==> src/rtl/alu_mc_pkg.sv <==
// Shared types and constants for the multi-cycle ALU: opcode encoding,
// controller state encoding and NZCV flag bit positions.
package alu_mc_pkg;

  typedef enum logic [2:0] {
    OP_ADD = 3'b000,
    OP_SUB = 3'b001,
    OP_AND = 3'b010,
    OP_ORR = 3'b011,
    OP_EOR = 3'b100,
    OP_MUL = 3'b101,
    OP_RSB = 3'b110,
    OP_RSV = 3'b111
  } alu_op_t;

  typedef enum logic [1:0] {
    IDLE  = 2'd0,
    BUSY  = 2'd1,
    VALID = 2'd2
  } state_t;

  localparam int FLAG_N = 3;
  localparam int FLAG_Z = 2;
  localparam int FLAG_C = 1;
  localparam int FLAG_V = 0;

endpackage

==> src/rtl/alu_mc_if.sv <==
// Operand/result bus of the ALU: input-side and output-side valid/ready
// handshakes, tag pass-through and flush.
interface alu_mc_if #(
  parameter int WIDTH = 32,
  parameter int TAG_W = 4
);
  // Handshake rule on both sides: a transfer happens on a rising clk edge
  // where valid && ready; the sender holds its payload stable until then.
  logic             flush;
  logic             in_valid;
  logic             in_ready;
  logic [2:0]       ALUControl;
  logic [WIDTH-1:0] SrcA;
  logic [WIDTH-1:0] SrcB;
  logic [TAG_W-1:0] in_tag;
  logic             out_valid;
  logic             out_ready;
  logic [WIDTH-1:0] ALUResult;
  logic [3:0]       ALUFlags;
  logic [TAG_W-1:0] out_tag;

  modport master (
    output flush, in_valid, ALUControl, SrcA, SrcB, in_tag, out_ready,
    input  in_ready, out_valid, ALUResult, ALUFlags, out_tag
  );

  modport slave (
    input  flush, in_valid, ALUControl, SrcA, SrcB, in_tag, out_ready,
    output in_ready, out_valid, ALUResult, ALUFlags, out_tag
  );
endinterface

==> src/rtl/alu_mc_mul.sv <==
// Iterative shift-add multiplier: one multiplier bit per clock while i_run,
// product (low WIDTH bits) presented combinationally with o_done on the last step.
module alu_mc_mul
  import alu_mc_pkg::*;
#(
  parameter int WIDTH = 32
) (
  input  logic             clk,
  input  logic             reset,
  input  logic             i_start,
  input  logic             i_run,
  input  logic [WIDTH-1:0] i_mcand,
  input  logic [WIDTH-1:0] i_mplr,
  output logic             o_done,
  output logic [WIDTH-1:0] o_product
);
  localparam int CW = $clog2(WIDTH);

  logic [WIDTH-1:0] r_mcand;
  logic [WIDTH-1:0] r_mplr;
  logic [WIDTH-1:0] r_acc;
  logic [CW-1:0]    r_cnt;
  logic [WIDTH-1:0] w_acc_next;

  assign w_acc_next = r_mplr[0] ? (r_acc + r_mcand) : r_acc;
  assign o_done     = i_run && (r_cnt == CW'(WIDTH - 1));
  assign o_product  = w_acc_next;

  always_ff @(posedge clk) begin
    if (!reset) begin
      r_mcand <= '0;
      r_mplr  <= '0;
      r_acc   <= '0;
      r_cnt   <= '0;
    end else if (i_start) begin
      r_mcand <= i_mcand;
      r_mplr  <= i_mplr;
      r_acc   <= '0;
      r_cnt   <= '0;
    end else if (i_run) begin
      r_acc   <= w_acc_next;
      r_mcand <= r_mcand << 1;
      r_mplr  <= r_mplr >> 1;
      // restart from zero on the exit step so non-power-of-two widths never overrun
      r_cnt   <= o_done ? '0 : r_cnt + CW'(1);
    end
  end
endmodule

==> src/rtl/alu_mc.sv <==
// Multi-cycle ALU top: single-cycle ops registered on accept, MUL delegated to the
// iterative multiplier; results held behind a valid/ready output with tag and flush.
module alu_mc
  import alu_mc_pkg::*;
#(
  parameter int WIDTH = 32,
  parameter int TAG_W = 4
) (
  input  logic       clk,
  input  logic       reset,
  alu_mc_if.slave    bus,
  output state_t     o_state
);
  state_t           r_state, w_state_next;
  logic [WIDTH-1:0] r_result;
  logic [3:0]       r_flags;
  logic [TAG_W-1:0] r_tag;

  alu_op_t          w_op;
  logic             w_in_ready, w_accept, w_is_mul, w_mul_done;
  logic [WIDTH-1:0] w_x, w_y, w_alu_res, w_mul_prod;
  logic             w_cin, w_c, w_v;
  logic [WIDTH:0]   w_sum;
  logic [3:0]       w_alu_flags, w_mul_flags;

  assign w_op     = alu_op_t'(bus.ALUControl);
  assign w_is_mul = (w_op == OP_MUL);
  assign w_accept = bus.in_valid && w_in_ready;

  always_comb begin
    w_in_ready = 1'b0;
    case (r_state)
      IDLE:    w_in_ready = reset && !bus.flush;
      VALID:   w_in_ready = reset && bus.out_ready && !bus.flush;
      default: w_in_ready = 1'b0;
    endcase
  end

  // One WIDTH+1 adder serves ADD, SUB and RSB by swapping/inverting its operands.
  always_comb begin
    w_x   = bus.SrcA;
    w_y   = bus.SrcB;
    w_cin = 1'b0;
    if (w_op == OP_SUB) begin
      w_y   = ~bus.SrcB;
      w_cin = 1'b1;
    end else if (w_op == OP_RSB) begin
      w_x   = bus.SrcB;
      w_y   = ~bus.SrcA;
      w_cin = 1'b1;
    end
  end

  assign w_sum = {1'b0, w_x} + {1'b0, w_y} + {{WIDTH{1'b0}}, w_cin};

  always_comb begin
    w_alu_res = '0;
    w_c       = 1'b0;
    w_v       = 1'b0;
    case (w_op)
      OP_ADD, OP_SUB, OP_RSB: begin
        w_alu_res = w_sum[WIDTH-1:0];
        w_c       = w_sum[WIDTH];
        w_v       = (w_x[WIDTH-1] == w_y[WIDTH-1]) && (w_sum[WIDTH-1] != w_x[WIDTH-1]);
      end
      OP_AND:  w_alu_res = bus.SrcA & bus.SrcB;
      OP_ORR:  w_alu_res = bus.SrcA | bus.SrcB;
      OP_EOR:  w_alu_res = bus.SrcA ^ bus.SrcB;
      default: w_alu_res = '0;
    endcase
    w_alu_flags = '0;
    if (w_op != OP_RSV) begin
      w_alu_flags[FLAG_N] = w_alu_res[WIDTH-1];
      w_alu_flags[FLAG_Z] = (w_alu_res == '0);
      w_alu_flags[FLAG_C] = w_c;
      w_alu_flags[FLAG_V] = w_v;
    end
  end

  always_comb begin
    w_mul_flags         = '0;
    w_mul_flags[FLAG_N] = w_mul_prod[WIDTH-1];
    w_mul_flags[FLAG_Z] = (w_mul_prod == '0);
  end

  alu_mc_mul #(.WIDTH(WIDTH)) u_mul (
    .clk       (clk),
    .reset     (reset),
    .i_start   (w_accept && w_is_mul),
    .i_run     (r_state == BUSY),
    .i_mcand   (bus.SrcA),
    .i_mplr    (bus.SrcB),
    .o_done    (w_mul_done),
    .o_product (w_mul_prod)
  );

  always_comb begin
    w_state_next = r_state;
    case (r_state)
      IDLE:    if (w_accept) w_state_next = w_is_mul ? BUSY : VALID;
      BUSY:    if (w_mul_done) w_state_next = VALID;
      VALID:   if (bus.out_ready) w_state_next = w_accept ? (w_is_mul ? BUSY : VALID) : IDLE;
      default: w_state_next = IDLE;
    endcase
    if (bus.flush) w_state_next = IDLE;
  end

  always_ff @(posedge clk) begin
    if (!reset) begin
      r_state  <= IDLE;
      r_result <= '0;
      r_flags  <= '0;
      r_tag    <= '0;
    end else begin
      r_state <= w_state_next;
      if (!bus.flush) begin
        if (w_accept && !w_is_mul) begin
          r_result <= w_alu_res;
          r_flags  <= w_alu_flags;
          r_tag    <= bus.in_tag;
        end else if (w_accept) begin
          // out_valid is low during BUSY, so the tag can be taken now
          r_tag <= bus.in_tag;
        end else if (r_state == BUSY && w_mul_done) begin
          r_result <= w_mul_prod;
          r_flags  <= w_mul_flags;
        end
      end
    end
  end

  assign bus.in_ready  = w_in_ready;
  assign bus.out_valid = (r_state == VALID);
  assign bus.ALUResult = r_result;
  assign bus.ALUFlags  = r_flags;
  assign bus.out_tag   = r_tag;
  assign o_state       = r_state;
endmodule

==> src/flat_wrapper.sv <==
// flat-port wrapper written by rule: the top's interface ports become plain ports
module alu_mc_flat import alu_mc_pkg::*;
#(
  parameter int WIDTH = 32,
  parameter int TAG_W = 4
)
  (clk, reset, o_state, bus_flush, bus_in_valid, bus_ALUControl, bus_SrcA, bus_SrcB, bus_in_tag, bus_out_ready, bus_in_ready, bus_out_valid, bus_ALUResult, bus_ALUFlags, bus_out_tag);
  alu_mc_if #(.WIDTH(WIDTH), .TAG_W(TAG_W)) bus_i ();
  input  logic clk;
  input  logic reset;
  output state_t o_state;
  input wire logic [$bits(bus_i.flush)-1:0] bus_flush;
  input wire logic [$bits(bus_i.in_valid)-1:0] bus_in_valid;
  input wire logic [$bits(bus_i.ALUControl)-1:0] bus_ALUControl;
  input wire logic [$bits(bus_i.SrcA)-1:0] bus_SrcA;
  input wire logic [$bits(bus_i.SrcB)-1:0] bus_SrcB;
  input wire logic [$bits(bus_i.in_tag)-1:0] bus_in_tag;
  input wire logic [$bits(bus_i.out_ready)-1:0] bus_out_ready;
  output wire logic [$bits(bus_i.in_ready)-1:0] bus_in_ready;
  output wire logic [$bits(bus_i.out_valid)-1:0] bus_out_valid;
  output wire logic [$bits(bus_i.ALUResult)-1:0] bus_ALUResult;
  output wire logic [$bits(bus_i.ALUFlags)-1:0] bus_ALUFlags;
  output wire logic [$bits(bus_i.out_tag)-1:0] bus_out_tag;
  assign bus_i.flush = bus_flush;
  assign bus_i.in_valid = bus_in_valid;
  assign bus_i.ALUControl = bus_ALUControl;
  assign bus_i.SrcA = bus_SrcA;
  assign bus_i.SrcB = bus_SrcB;
  assign bus_i.in_tag = bus_in_tag;
  assign bus_i.out_ready = bus_out_ready;
  assign bus_in_ready = bus_i.in_ready;
  assign bus_out_valid = bus_i.out_valid;
  assign bus_ALUResult = bus_i.ALUResult;
  assign bus_ALUFlags = bus_i.ALUFlags;
  assign bus_out_tag = bus_i.out_tag;
  alu_mc #(.WIDTH(WIDTH), .TAG_W(TAG_W)) u_core (.clk(clk), .reset(reset), .bus(bus_i), .o_state(o_state));
endmodule
==> config.mk <==
export PLATFORM = ihp-sg13g2
export DESIGN_NAME = alu_mc_flat
export DESIGN_NICKNAME = d
export VERILOG_FILES = /design/src/rtl/alu_mc_pkg.sv /design/src/rtl/alu_mc_if.sv /design/src/rtl/alu_mc_mul.sv /design/src/rtl/alu_mc.sv /design/src/flat_wrapper.sv
export SDC_FILE = /design/constraint.sdc
export NUM_CORES = 1
export LEC_CHECK = 0
export BUFFER_PORTS_ARGS = -buffer_cell sg13g2_buf_2
export CAP_MARGIN = 20
export CORE_MARGIN = 20
export CORE_UTILIZATION = 30
export DETAILED_ROUTE_END_ITERATION = 10
export MAX_ROUTING_LAYER = Metal4
export PLACE_DENSITY_LB_ADDON = 0.08
export REMOVE_ABC_BUFFERS = 1
export SLEW_MARGIN = 40
export SYNTH_ARGS = -nofsm -noshare
export SYNTH_HDL_FRONTEND = slang
export SYNTH_SLANG_ARGS = --single-unit
==> constraint.sdc <==
create_clock -name clk -period 3.69 [get_ports clk]
set_clock_uncertainty 0.15 [all_clocks]
set_input_delay 0.369 -clock clk [delete_from_list [all_inputs] [get_ports clk]]
set_output_delay 0.369 -clock clk [all_outputs]
set_load 0.05 [all_outputs]
==> summary.md, run 1 <==
| Metric | Value |
|---|---|
| Die Ht | 364 µm |
| # diodes | 0 |
| Die Area | about 130000 µm² |
| Critical path destination | u_core.bus.ALUFlags[2] |
| Area Overhead vs Synth | 15.9% |
| Number of global-route vias before repair | between 15000 and 20000 |
| Failing checks | max-fanout violations |
| Worst relative slew slack | a little under three quarters |
| FILL cells | 7010 |
| CP Capture Type | register |
| Setup crit start | bus_ALUControl[1] |
| WHS | 0.0896 ns |
| Finished Layout Cells | approximately 3100 |
| Peak Freq | roughly 0.28 GHz |
| Number of DRC markers in iteration 0 | 901 |
| Via count | approximately 19000 |
| Yosys top cell area share | 22.2% |
| Routed WL | 94.6 mm |
| Post-synthesis sequential area ratio | 22.2% |
| Final RePlAce weighted congestion | around 0.62 |
| Drt drc | 0 |
| Fin Setup TNS | 0 ns |
| Final hold vios | 0 |
| Clock Pin Slew Worst Setup and Hold Paths | 0.03 ns |
| Period utilization | between 90% and 100% |
| Setup CP Type | input pin to register |
| CTS Buf Count | 49 |
| Top FF cell, synth | dfrbpq_1 |
| Metal4 usage | less than 1% |
| Arrival time at the worst endpoint | 3.59 ns |
| CP top delay family | simple AND/OR/NAND/NOR gates |
| Most common cell in the netlist | nor2_1 |
| Ports | 120 |
| Cells on worst reg2reg path | 21 |
| Post-route minimum period | about 3.6 ns |
| RSZ-0062 raised after global routing | yes |
| Via-to-Cell Ratio | 6.20 |
| Critical Path Source Type | input pin |
| Area of the mapped netlist | 31400 µm² |
| Clock latency on the worst-skew pair | around 0.32 ns |
| Max Cap Viol | 0 |
| Static Leak | ~4.3 µW |
| Setup Viol. Count Final | 0 |
| Outcome | finished with violations |
| Site Rows | 84 |
| HP Class | input pin to register |
| Sinks on Clock Net | ~140 |
| Largest net degree at the start of global routing | 17 |
| Die width | about 360 µm |
| Clock buffer depth | 3 |
| Final Util | between 30% and 40% |
| Iteration count of the initial detailed-routing pass | 5 |
| Syn Inst Count | approximately 2600 |
| Core Area | just over 100000 µm² |
| GRT Overall Usage | between 10% and 20% |
| P per Cell Area | between 150 and 200 nW/µm² |
| Yosys top cell by area | dfrbpq_1 |
| Reg2reg end | u_core.bus.ALUFlags[2] |
| Root buffer cell | buf_16 |
| CTS tree | done |
| Share of layout cells above drive strength 1 | under 10% |
| Yosys warning total | 1 |
| Post-synth cell types | 44 |
| Critical-path cell list | buf_2, and2_1, a22oi_1, buf_2, mux2_1, a21o_1, o21ai_1, a21o_2, nand4_1, buf_8, buf_2, nor2_1, o21ai_1, a21o_1, a22oi_1, nand4_1, nor4_1, nand4_1, nor4_1, nand4_1, nand3_1 |
| R2r setup slk | around 0.34 ns |
| Placed Cells | around 3000 |
| Final Total Pwr | around 5900 µW |
| Synth area leaders | dfrbpq_1, a21oi_1, nor2_1 |
| Buffers on Ports | ~120 |
| H-Tree Depth | 5 |
| Crit path top cell by count | nand4_1 |
| Max-slew violations | 0 |
| Req. time, crit path | between 3 and 4 ns |
| Top post-synthesis cells by count | nor2_1, a21oi_1, buf_1, nand2_1, o21ai_1 |
| Syn Area/Cell | 11.9 µm² |
| Grt ovf | 0 |
| Max-fanout violation count | 1 |
| First-pass GRT wire length | 141 mm |
| Avg WL per Cell | 30.9 µm |
| CP max FO | 7 |
| Worst-margin pin slew | 0.728 ns |
| Initial Util | ~31% |
| Dpl hpwl | 78.0 mm |
| GR peak layer | Metal2 |
| Post-route ant nets | 0 |
| Slowest Stage Delay on Critical Path | roughly 0.31 ns |
| Total Nets Final | approximately 3100 |
| Synthesis-stage register bit count | around 140 |
| Initial antenna violation count | 1 |
| Slowest-stage cell, CP | nand4_1 |
| Buf/Inv on CP | 4 |
| TAP cells | 0 |
| Maximum vdd drop | 0.00354 V |
| Critical path depth | 21 |
| Metal3 Resource Use GR | between 10% and 20% |
| Reg-to-reg startpoint | u_core.u_mul.r_mcand[1] |
| Metal2 GRT Util | between 20% and 30% |
cells by family (layout without fill, tap and decap cells):
group | after synthesis | after routing | synth area share (%)
xor+xnor | 200 | 200 | 9.25
compound gates | 657 | 657 | 20.7
simple gates | 1140 | 1140 | 30.9
other cells | 1 | 142 | 0.0231
mux | 80 | 80 | 5.89
buf+inv | 427 | 700 | 11.1
flops | 142 | 142 | 22.2
routing by layer:
metal | share of wire [%] | wire, µm
Metal2 | 47 | 44500
Metal5 | 0 | 0
Metal4 | 2.1 | 1960
Metal3 | 51 | 48100
state kept, by name, indices dropped and copies added, names as in the netlist:
| register | flops |
|---|---|
| u_core.u_mul.r_cnt | 5 |
| u_core.u_mul.r_mcand | 32 |
| u_core.u_mul.r_mplr | 32 |
| u_core.bus.ALUFlags | 3 |
| u_core.u_mul.r_acc | 32 |
| u_core.bus.ALUResult | 32 |
| u_core.o_state | 2 |
| u_core.bus.out_tag | 4 |
worst reg2reg max path, delay by kind of cell (launching register included):
kind | cells | stage delay, ns
AND/OR/NAND/NOR | 11 | 1.56
flip-flops | 1 | 0.22
XOR/XNOR | 1 | 0.11
buffers and inverters | 4 | 0.46
AO/OA/AOI/OAI | 5 | 0.71
final cells by class:
| class | count | area, µm² | area share, % |
|---|---|---|---|
| Inverter | 58 | 323 | 0.888 |
| Clock buffer | 49 | 2220 | 6.11 |
| Clock inverter | 14 | 76.2 | 0.209 |
| Tie cell | 142 | 1030 | 2.83 |
| Multi-Input combinational cell | 2077 | 21000 | 57.7 |
| Timing Repair Buffer | 579 | 4780 | 13.2 |
| Sequential cell | 142 | 6960 | 19.1 |
stage by stage:
stage	instance area [µm²]	worst slack, ns
floorplan	29300	-1.29
finish	36400	0.139
global placement	34000	-0.185
global route	36400	-0.0346
CTS	36300	0.101
detailed placement	34000	-0.256
where the power goes:
group / switching, µW / total, µW / internal (µW)
logic: 668 / 1120 / 450
registers: 7.58 / 2110 / 2100
clock network: 765 / 2700 / 1930
total: 1440 / 5930 / 4490
how the worst min path moves through the flow:
| stage | cells after the start | from | slack (ns) | end |
|---|---|---|---|---|
| 2_1_floorplan | 2 | u_core.u_mul.r_mplr[1] | 0.13 | u_core.u_mul.r_mplr[1] |
| 3_3_place_gp | 2 | u_core.bus.out_tag[2] | 0.14 | u_core.bus.out_tag[2] |
| 3_5_place_dp | 2 | u_core.bus.ALUResult[5] | 0.14 | u_core.bus.ALUResult[5] |
| 4_1_cts | 3 | bus_in_tag[1] | 0.02 | u_core.bus.out_tag[1] |
| 5_1_grt | 3 | bus_flush | 0.03 | u_core.o_state[1] |
| 6_report | 3 | bus_in_tag[0] | 0.09 | u_core.bus.out_tag[0] |
cell usage in the layout (no fill, tap or decap), types with 90 or more instances in the layout:
master      n
buf_1     403
nor2_1    342
a21oi_1   305
nand2_1   286
o21ai_1   177
buf_2     153
dfrbpq_1  142
tiehi     142
xnor2_1   122
nor3_1     90
timing repair:
item,CTS,global route
endpoints found under the setup margin,0,6
resized for setup,0,2
setup buffers,0,5
hold buffers,0,1
endpoints found under the hold margin,0,1
(Power assumes the default switching activity.)
==> inputs of run 2 (changes only) <==
==> constraint.sdc (replaced) <==
create_clock -name clk -period 4.6 [get_ports clk]
set_clock_uncertainty 0.15 [all_clocks]
set_input_delay 0.46 -clock clk [delete_from_list [all_inputs] [get_ports clk]]
set_output_delay 0.46 -clock clk [all_outputs]
set_load 0.05 [all_outputs]
==> run 2 against run 1 <==
  * The flow still finishes with violations (max-fanout violations)
  * First-iteration DRC count is 3.4% lower
  * Wire length decreased by 1.6%
  * Total power down 21%
  * Cell count down 5.2%
  * Core utilization is 1.5 points lower
  * Sequential cell count is the same
  * Die area is the same
  * Largest cell class unchanged
  * Largest power group unchanged
==> summary.md, run 2 (synthesis gave the netlist of run 1 again) <==
| Metric | Value |
|---|---|
| Outcome | finished with violations (unchanged) |
| Failing checks | max-fanout violations (unchanged) |
| Maximum vdd drop | 0.00524 V (was 0.00354 V) |
| Final setup margin | 0.387 ns (was 0.139 ns) |
| Fin area | 34900 µm² (was 36400 µm²) |
| Root buffer cell | buf_16 (unchanged) |
| GRT Overall Usage | 12.6% (was 12.8%) |
| Post-CTS Setup Bufs | 0 (unchanged) |
| Die Ht | 364 µm (unchanged) |
| Reg-to-reg startpoint | u_core.u_mul.r_mcand[0] (was u_core.u_mul.r_mcand[1]) |
| Clock Pin Slew Worst Setup and Hold Paths | 0.03 ns (about the same) |
| RSZ-0062 raised after global routing | no (was yes) |
| Number of DRC markers in iteration 0 | 870 (was 901) |
| HP Class | register to register (was input pin to register) |
| Initial Util | 30.6% (unchanged) |
| Avg WL per Cell | 32.1 µm (was 30.9 µm) |
| CTS Buf Count | 49 (unchanged) |
| R2r setup slk | 1.04 ns (was 0.34 ns) |
| Max Cap Viol | 0 (unchanged) |
| Drt drc | 0 (unchanged) |
| H-Tree Depth | 5 (unchanged) |
| Sinks on Clock Net | 142 (unchanged) |
| Iteration count of the initial detailed-routing pass | 5 (unchanged) |
| Post-CTS Resized | 0 (unchanged) |
| Via-to-Cell Ratio | 6.37 (was 6.20) |
| WHS | 0.140 ns (was 0.0896 ns) |
| Worst Hold Endpoint | u_core.bus.ALUResult[18] (was u_core.bus.out_tag[0]) |
| Commonest non-fill, non-tap cell in the layout | nor2_1 (was buf_1) |
| Grt ovf | 0 (unchanged) |
| HP Start | u_core.bus.ALUResult[18] (was bus_in_tag[0]) |
| CP max FO | 8 (was 7) |
| Period utilization | between 90 and 100% |
| # diodes | 0 (unchanged) |
| Die width | 364 µm (unchanged) |
| Worst relative slew slack | 75.6% (was 71.0%) |
| Post-route minimum period | roughly 4.2 ns |
| Commonest cells after routing, fill and taps aside | nor2_1, a21oi_1, buf_1 (was buf_1, nor2_1, a21oi_1) |
| Site Rows | 84 (unchanged) |
| CP Capture Type | register (unchanged) |
| Cells on worst reg2reg path | 17 (was 21) |
| Req. time, crit path | 4.64 ns (was 3.72 ns) |
| Largest net degree at the start of global routing | 17 (unchanged) |
| Post-route ant nets | 0 (unchanged) |
| CTS tree | done (unchanged) |
| P per Cell Area | 134 nW/µm² (was 163 nW/µm²) |
| Routed WL | 93.1 mm (was 94.6 mm) |
| Setup CP Type | input pin to register (unchanged) |
| Max-slew violations | 0 (unchanged) |
| Share of layout cells above drive strength 1 | 6.85% (was 7.94%) |
| Area Overhead vs Synth | 11.1% (was 15.9%) |
| Static Leak | 4.32 µW (was 4.25 µW) |
| Worst-margin pin slew | 0.612 ns (was 0.728 ns) |
| Final RePlAce weighted congestion | 0.616 (was 0.620) |
| First-pass GRT wire length | 138 mm (was 141 mm) |
| Die Area | 132000 µm² (unchanged) |
| Arrival time at the worst endpoint | 4.25 ns (was 3.59 ns) |
| Post-CTS Hold Buffers | 0 (unchanged) |
| Dpl hpwl | 76.2 mm (was 78.0 mm) |
| DP Area | 32600 µm² (was 34000 µm²) |
| Setup Viol. Count Final | 0 (unchanged) |
| Core Area | 103000 µm² (unchanged) |
| Initial antenna violation count | 0 (was 1) |
| Final hold vios | 0 (unchanged) |
| Clock buffer depth | 3 (unchanged) |
| Hold Path Depth | 2 (was 3) |
| Critical Path Source Type | input pin (unchanged) |
| Buffers on Ports | 119 (unchanged) |
| Number of global-route vias before repair | 18700 (was 19500) |
| Final Total Pwr | 4670 µW (was 5930 µW) |
| Max-fanout violation count | 1 (unchanged) |
| Total Nets Final | 2967 (was 3125) |
| Peak Freq | 0.237 GHz |
| DP Worst Slack | 0.0636 ns (was -0.256 ns) |
| Via count | 18500 (was 19000) |
| Reg2reg end | u_core.bus.ALUFlags[2] (unchanged) |
| Ports | 120 (unchanged) |
| Clock latency on the worst-skew pair | 0.32 ns (about the same) |
| TAP cells | 0 (unchanged) |
[run 2: layout make-up]
type                            count  area (µm²)
Inverter                           58         323
Fill cell                        7107       67700
Clock buffer                       49        2220
Tie cell                          142        1030
Multi-Input combinational cell   2077       21000
Sequential cell                   142        6960
Timing Repair Buffer              421        3300
Clock inverter                     14        76.2
[run 2: worst max-delay path by stage]
stage	startpoint	end	cells after the start
global route	bus_ALUControl[1]	u_core.bus.ALUResult[29]	21
global placement	bus_ALUControl[1]	u_core.bus.ALUResult[29]	21
floorplan	bus_ALUControl[0]	u_core.bus.ALUFlags[2]	16
detailed placement	bus_ALUControl[1]	u_core.bus.ALUResult[29]	21
CTS	bus_ALUControl[1]	u_core.bus.ALUResult[29]	21
finish	bus_ALUControl[1]	u_core.bus.ALUFlags[2]	20
[run 2: layer usage]
metal | vias up | GRT usage (%) | wire length, µm
Metal5 | - | - | 0
Metal4 | 0 | 0.0255 | 1920
Metal3 | 331 | 16.4 | 46400
Metal2 | 8665 | 20.3 | 44700
Metal1 | 9490 | - | -
[run 2: critical path: stages]
cell and delay, ns:
buf_2 0.17, buf_1 0.16, nand3b_1 0.34, a221oi_1 0.36
nand3_1 0.14, a21oi_1 0.11, a21o_1 0.17, nand4_1 0.33
a221oi_1 0.21, buf_1 0.21, nor4_1 0.08, nor4_1 0.17
buf_1 0.22, xor2_1 0.15, a221oi_1 0.09, nor4_1 0.25
nand4_1 0.17, nor4_1 0.23, nand4_1 0.17, nand3_1 0.06
[run 2: where the power goes]
group          switching (µW)  internal, µW
registers                6.28          1690
clock network             607          1550
logic                     510           304
total                    1120          3540
[run 2: through the flow]
step / TNS (ns) / utilization (%) / std cells
after floorplan: -1.79 / - / 2419
after CTS: 0 / 34.0 / 2903
after global placement: 0 / 31.8 / 2840
after detailed placement: 0 / 31.8 / 2840
final: 0 / 34.0 / 2903
after global routing: 0 / 34.0 / 2903
